`src/rtl/fetch_unit.sv`:
```
// Instruction fetch stage: PC -> variable-latency imem -> IF/ID register, with skid, flush and HALT.
// Min 2 cycles per instruction; decode Stall parks a completed fetch in the skid register and holds PC.
module fetch_unit #(
   parameter int                 WIDTH       = 16,
   parameter logic [4:0]         HALT_OPCODE = 5'b00000,
   parameter logic [WIDTH-1:0]   NOP_INSTR   = 16'h0800
) (
   input  logic             clk,
   input  logic             rst,
   input  logic [WIDTH-1:0] PcAddr,
   input  logic             Stall,
   input  logic             Flush,
   input  logic [WIDTH-1:0] MemRdata,
   input  logic             MemDone,
   output logic [WIDTH-1:0] MemAddr,
   output logic             MemRd,
   output logic [WIDTH-1:0] Instr,
   output logic [WIDTH-1:0] PcPlus2,
   output logic             InstrValid,
   output logic             PcHold,
   output logic             Halted
);

   typedef enum logic [2:0] {
      S_ISSUE  = 3'd0,
      S_WAIT   = 3'd1,
      S_HOLD   = 3'd2,
      S_DRAIN  = 3'd3,
      S_HALTED = 3'd4
   } state_t;

   state_t           state, state_nxt;
   logic [WIDTH-1:0] req_addr;
   logic [WIDTH-1:0] skid;
   logic             load_req, load_skid, cap_mem, cap_skid, set_halt, clr_halt;
   logic             mem_is_halt, skid_is_halt;

   assign mem_is_halt  = (MemRdata[WIDTH-1 -: 5] == HALT_OPCODE);
   assign skid_is_halt = (skid[WIDTH-1 -: 5] == HALT_OPCODE);
   assign MemAddr      = req_addr;

   always_comb begin
      state_nxt = state;
      PcHold    = 1'b1;
      MemRd     = 1'b0;
      load_req  = 1'b0;
      load_skid = 1'b0;
      cap_mem   = 1'b0;
      cap_skid  = 1'b0;
      set_halt  = 1'b0;
      clr_halt  = 1'b0;
      case (state)
         S_ISSUE: begin
            if (Flush) begin
               PcHold = 1'b0;
            end else begin
               load_req  = 1'b1;
               state_nxt = S_WAIT;
            end
         end
         S_WAIT: begin
            MemRd = 1'b1;
            if (Flush) begin
               PcHold    = 1'b0;
               state_nxt = MemDone ? S_ISSUE : S_DRAIN;
            end else if (MemDone && Stall) begin
               load_skid = 1'b1;
               state_nxt = S_HOLD;
            end else if (MemDone) begin
               cap_mem   = 1'b1;
               PcHold    = 1'b0;
               set_halt  = mem_is_halt;
               state_nxt = mem_is_halt ? S_HALTED : S_ISSUE;
            end
         end
         S_HOLD: begin
            if (Flush) begin
               PcHold    = 1'b0;
               state_nxt = S_ISSUE;
            end else if (!Stall) begin
               cap_skid  = 1'b1;
               PcHold    = 1'b0;
               set_halt  = skid_is_halt;
               state_nxt = skid_is_halt ? S_HALTED : S_ISSUE;
            end
         end
         S_DRAIN: begin
            // Abandoned request must still complete before a new address is issued.
            MemRd = 1'b1;
            if (MemDone) state_nxt = S_ISSUE;
         end
         S_HALTED: begin
            if (Flush) begin
               clr_halt  = 1'b1;
               PcHold    = 1'b0;
               state_nxt = S_ISSUE;
            end
         end
         default: state_nxt = S_ISSUE;
      endcase
   end

   always_ff @(posedge clk or negedge rst) begin
      if (!rst) begin
         state    <= S_ISSUE;
         req_addr <= '0;
         skid     <= '0;
         Halted   <= 1'b0;
      end else begin
         state <= state_nxt;
         if (load_req)  req_addr <= PcAddr;
         if (load_skid) skid     <= MemRdata;
         if (set_halt)      Halted <= 1'b1;
         else if (clr_halt) Halted <= 1'b0;
      end
   end

   // Flush beats Stall; an idle, unstalled cycle inserts a bubble.
   always_ff @(posedge clk or negedge rst) begin
      if (!rst) begin
         Instr      <= NOP_INSTR;
         PcPlus2    <= '0;
         InstrValid <= 1'b0;
      end else if (Flush) begin
         Instr      <= NOP_INSTR;
         InstrValid <= 1'b0;
      end else if (cap_mem) begin
         Instr      <= MemRdata;
         PcPlus2    <= req_addr + WIDTH'(2);
         InstrValid <= 1'b1;
      end else if (cap_skid) begin
         Instr      <= skid;
         PcPlus2    <= req_addr + WIDTH'(2);
         InstrValid <= 1'b1;
      end else if (!Stall) begin
         Instr      <= NOP_INSTR;
         InstrValid <= 1'b0;
      end
   end

endmodule
```
`config.mk`:
```
export PLATFORM = ihp-sg13g2
export DESIGN_NAME = fetch_unit
export DESIGN_NICKNAME = d
export VERILOG_FILES = /design/src/rtl/fetch_unit.sv
export SDC_FILE = /design/constraint.sdc
export NUM_CORES = 1
export LEC_CHECK = 0
export BUFFER_PORTS_ARGS = -buffer_cell sg13g2_buf_2
export CORE_AREA = 30 30 134 137
export DETAILED_ROUTE_END_ITERATION = 16
export DIE_AREA = 0 0 164 167
export PLACE_DENSITY = 0.79
export SYNTH_ARGS = -nofsm -noshare
export SYNTH_HDL_FRONTEND = slang
export SYNTH_SLANG_ARGS = --single-unit
```
`constraint.sdc`:
```
create_clock -name clk -period 1.6 [get_ports clk]
set_input_delay 0.16 -clock clk [delete_from_list [all_inputs] [get_ports clk]]
set_output_delay 0.16 -clock clk [all_outputs]
set_load 0.01 [all_outputs]
```
## Word level (Yosys, flattened, before mapping)

Index checks and enable logic that the tools add are counted.

- Logic and storage cells: 80
- Register bits: 69
- Memories kept: 0
- Output and inout bits: 52
- RAM bits: 0
- Bits in latches: 0
- Bits of input ports: 37
- ROM bits: 0

- Magnitude comparators: 0
- Reductions and logical operators: 10
- $add $sub $neg: 1
- $mul: 0
- Bitwise gates (word level): 1
- Multiplexer cells: 51
- Equal/unequal tests: 10
- Shift operators: 0
- Div/mod/pow operators: 0

Operators by type and width:

| operator | count |
|---|---|
| 16-bit two-way mux | 6 |
| 1-bit two-way mux | 31 |
| 3-bit two-way mux | 10 |
| 16-bit by 2-bit adder with 16-bit output (second input constant) | 1 |
| 3-bit case mux with 5 select lines | 1 |
| 5-bit logical NOT | 2 |
| 3-bit by 2-bit == test with 1-bit output (second input constant) | 2 |
| 2-bit != test (second input constant) | 3 |
| 5-bit AND reduction | 1 |
| 4-bit by 1-bit != test with 1-bit output (second input constant) | 1 |
| 4-bit != test (second input constant) | 1 |
| 2-bit nonzero test | 2 |
| 2-bit OR reduction | 2 |
| 3-bit by 1-bit == test with 1-bit output (second input constant) | 1 |
| 3-bit == test (second input constant) | 1 |
| 3-bit logical NOT | 1 |
| 3-bit != test (second input constant) | 1 |
| 1-bit case mux with 3 select lines | 1 |
| 2-bit two-way mux | 1 |
| 1-bit case mux with 2 select lines | 1 |
| 2-bit AND reduction | 1 |
| 1-bit logical AND | 1 |
| 1-bit inverter | 1 |

## Depth between registers and ports, before layout

- Depth after elaboration: 6
- Depth in mapped cells: 7
- Depth with buffers taken out: 5

## Least setup slack after synthesis

OpenSTA, ideal clock, no wires.

- Path type: flip-flop to flip-flop
- Start point: register req_addr[1], in the netlist MemAddr[1]
- End point: register PcPlus2[15]
- Data required time: 1.478 ns
- Data arrival time: 1.065 ns
- Setup slack: 0.414 ns
- Stages on the path, launching flop included: 7
- Period minus slack after synthesis: 1.186 ns
- Library setup time: 0.122 ns
- Path buffers: 1
- Path through: dfrbpq_1 -> and4_2 -> and4_1 -> buf_8 -> nand4_1 -> xnor2_1 -> mux2_1

- Word-level cells in the longest chain between the ends: 3

RTL lines:

| item | RTL line | text |
|---|---|---|
| start, declared | 33 | `logic [WIDTH-1:0] req_addr;` |
| start signal, assigned | 111 | `if (load_req) req_addr <= PcAddr;` |
| 16-bit by 2-bit adder with 16-bit output (*) | 129, 133 |  |
| 16-bit two-way mux | 131 | `end else if (cap_skid) begin` |
| 16-bit two-way mux (*) | 127 | `end else if (cap_mem) begin` |
| end signal, assigned | 129 | `PcPlus2 <= req_addr + WIDTH'(2);` |
| end signal, assigned | 133 | `PcPlus2 <= req_addr + WIDTH'(2);` |
| end, declared | 18 | `output logic [WIDTH-1:0] PcPlus2,` |

Every way passes the cells marked *; elsewhere a longest branch is shown, timed or not. The select of a mux whose other input is x is not followed.
A chain may end at the register's enable or synchronous reset.

## Final worst setup path

- Start point: register req_addr[1], in the netlist MemAddr[1]
- End point: register PcPlus2[14]

Same word-level chain as after synthesis.

==> results.txt <==
The run finished, with violations left. The checks that failed: fanout limit. The number of max-cap violations is 0. The detailed router put a total of 7.30 mm of wire on Metal2. The number of buffers between clock root and the deepest sink is 2.

The synthesized area divided by synthesized cell count came out at 19.5 um2. The reported net switching power is 1.33 mW. For flop-to-flop paths, the worst setup slack is 0.29 ns.

The number of warning messages in the yosys log is 1. The area of combinational cells with multiple inputs came out at about 1900 um2. The first TritonRoute pass finished after 4 iterations.

The net count of the finished layout is 459. The clock tree from TritonCTS is done. The filler cell count came out at slightly above 500. The vias per cell is 5.78. After routing, the total negative slack on setup checks comes to 0 ns. The wire length of the first global-routing pass is about 18 mm.

The length of routed Metal4 wiring is 226 um. Setup repair after global routing left no endpoint under its margin. In this run the count of I/O pins placed on the die edge is a little under 90. The required arrival time at the worst endpoint came out at roughly 1.8 ns.

The total core area came out at approximately 11000 um2. The via count of the first global-routing pass came out at 2520. The fraction of layout instances using a drive strength above 1 is 0.260. In this run the worst path has a maximum fanout of 8. The number of hold-slack violations in the final timing report came out at 0. The number of cells traversed by the worst register-to-register path is 5. The die area came out at 27400 um2.

Across every metal layer, demand over resource in global routing totals 0.0607. The critical setup path kind is flop to flop. Measured along the x axis, the die boundary spans about 160 um.

The largest net degree at the start of global routing came out at 17. The combined area of all synthesized cells is 5540 um2. The number of DRC violations after detailed-routing iteration 0 came out at 105. The final weighted congestion in routability-driven placement came out at 0.519. For the worst setup path, the data arrival time is 1.51 ns. The overall die height is 167 um. The final clock period utilization by the worst path came out at 0.822. The initial antenna violation count came out at 0. The clock tree skew after final layout came out at 0.00204 ns. The relative contribution of the clock network to total power is 0.212.

Based on the critical path, the design can be clocked at up to around 0.76 GHz. The finished cells cover 7110 um2. Synthesis produced 285 cells. In this run the static leakage power is 297 nW.

The portion of the post-synthesis area used by sequential elements is 0.610. The half-perimeter wire length after placement is 9.70 mm. The final global-route overflow total came out at 0. The distinct cell type count after synthesis is 30.

The worst hold path was traced through 3 stages. The combinational power share came out at 0.199. The largest voltage drop on the vdd net is ~14 mV. After synthesis the netlist holds a flip-flop and latch count of between 60 and 70.

The clock edge transition at the registers on the reported setup and hold paths came out at 0.03 ns. The insertion delay of the later-clocked pin in the worst-skew pair came out at 0.33 ns. The wire length reported by the detailed router is 12.1 mm. The well tap count is 0. The detailed router placed 2493 vias in this run. STA classifies the critical path endpoint as a flop. The fraction of power spent switching nets is 0.226. The wire length per cell is around 28 um.

The number of cells upsized or downsized after cts came out at 0. The count of pins over their slew limit is 0. The row count came out at 28. The initial core utilization came out at 0.505. The area used by sequential logic in the layout is 3380 um2. The number of nets produced by synthesis came out at 322. The routed design uses ~4.6 mm of Metal3 wire. The actual slew at the worst max-slew pin is 0.233 ns.

The worst setup path is launched from a flop. Of the total power, registers draw 0.588. The max-slew headroom at the worst pin is 0.907.

The internal power of the cells totals 4.54 mW. The number of antenna-violating nets in the routed design is 0. In this run, CTS created clock tree buffers numbering 17. Input and output buffers added on the ports amount to 88. The antenna diode instance count is 0. The worst path needs about 1.3 ns of the cycle, external delays included.

The post-detailed-placement cell area is 6400 um2. CTS placed an instance of buf_4 at the clock tree root. The max-fanout violation count is 1. The power per unit of standard cell area is roughly 820 nW/um2. The final setup violation count is 0. The H-tree was split into 4 levels. The number of design rule violations left after detail routing came out at 0. The clock net sink count came out at 69. The layout overhead on the synthesized area is 28.3%. In this run the worst hold path is classified as primary input to flop.
-- registers in the layout (all words and copies together) (netlist names) --
register / cells
state: 3
InstrValid: 1
MemAddr: 16
Halted: 1
Instr: 16
skid: 16
PcPlus2: 16
-- layout make-up --
cell class,count,share of cell area
clock buffer,17,0.0551
sequential,69,0.475
multi-input combinational,180,0.267
timing repair buffer,132,0.178
clock inverter,11,0.00842
inverter,22,0.0168
-- worst max-delay path, cell delays in order (launching register included) --
cell      delay (ns)
dfrbpq_1        0.26
and4_2          0.25
and4_1          0.28
nand4_1         0.17
xor2_1          0.13
o21ai_1         0.09
-- Yosys cell counts --
library cell / number / area (um2)
dfrbpq_1: 69 / 3380
o21ai_1: 49 / 445
nand2_1: 41 / 298
inv_1: 22 / 120
a22oi_1: 20 / 217
mux2_1: 18 / 327
xor2_1: 10 / 145
buf_1: 5 / 36.3
buf_2: 5 / 45.4
nor2_1: 5 / 36.3
nand3_1: 4 / 36.3
nor2b_1: 4 / 36.3
xnor2_1: 4 / 58.1
a21oi_1: 3 / 27.2
and2_1: 3 / 27.2
and4_1: 3 / 43.5
buf_4: 3 / 43.5
nand4_1: 3 / 32.7
nor2_2: 2 / 21.8
nor4_1: 2 / 21.8
a21o_1: 1 / 12.7
and3_1: 1 / 12.7
and4_2: 1 / 16.3
buf_8: 1 / 23.6
mux2_2: 1 / 20.0
nand2b_1: 1 / 9.07
nor2b_2: 1 / 12.7
nor3_1: 1 / 9.07
nor4_2: 1 / 21.8
or2_1: 1 / 9.07
-- power by group through the flow --
| stage | combinational, mW | clock [mW] | sequential (mW) |
|---|---|---|---|
| global placement | 1.15 | 0 | 3.46 |
| detailed placement | 1.17 | 0 | 3.48 |
| floorplan | 0.569 | 0 | 3.49 |
| global route | 1.30 | 1.33 | 3.51 |
| CTS | 1.19 | 1.27 | 3.46 |
| finish | 1.17 | 1.25 | 3.45 |
-- timing repair --
| item | 4_1_cts | 5_1_grt |
|---|---|---|
| setup buffers | 0 | 0 |
| setup endpoints to repair | 0 | 0 |
| hold endpoints to repair | 10 | 6 |
| hold buffers | 10 | 6 |
-- cells by family (layout without fill, tap and decap cells) --
family                 Yosys count  count (layout)  synth area share
XOR/XNOR                        14              14            0.0367
multiplexers                    19              19            0.0625
flip-flops                      69              69             0.610
AO/OA/AOI/OAI                   73              73             0.127
buffers and inverters           36             182            0.0484
AND/OR/NAND/NOR                 74              74             0.116
-- layer usage --
layer,track usage,share of wire
Metal2,0.168,0.60
Metal3,0.0831,0.38
Metal4,0,0.019
Metal5,0,0
-- metrics by stage --
stage	hold WS (ns)	std cells	total power [mW]	setup slack (ns)	util
floorplan	0.256	285	4.06	0.414	-
global placement	0.273	387	4.60	0.362	0.583
detailed placement	0.275	387	4.65	0.313	0.583
CTS	0.000234	425	5.91	0.271	0.639
global route	0.00171	431	6.14	0.180	0.648
finish	0.00693	431	5.87	0.286	0.648
-- placed cells by master (no fill, tap or decap), types with 5 or more instances in the layout --
cell and instances:
buf_2 89, dfrbpq_1 69, o21ai_1 49, nand2_1 41
inv_1 33, buf_1 27, a22oi_1 20, mux2_1 18
buf_8 16, dlygate4sd3_1 16, xor2_1 10, nor2_1 5
-- path summary, 6_finish.rpt --
| check | to | start |
|---|---|---|
| worst max-delay path | PcPlus2[14] | MemAddr[1] |
| worst min-delay path | skid[6] | MemRdata[6] |
| worst max register to register | PcPlus2[14] | MemAddr[1] |
| min in group asynchronous | Instr[7] | rst |
| worst min register to register | PcPlus2[11] | PcPlus2[11] |
| max in group asynchronous | PcPlus2[10] | rst |
Power figures use the tool's default switching activity.
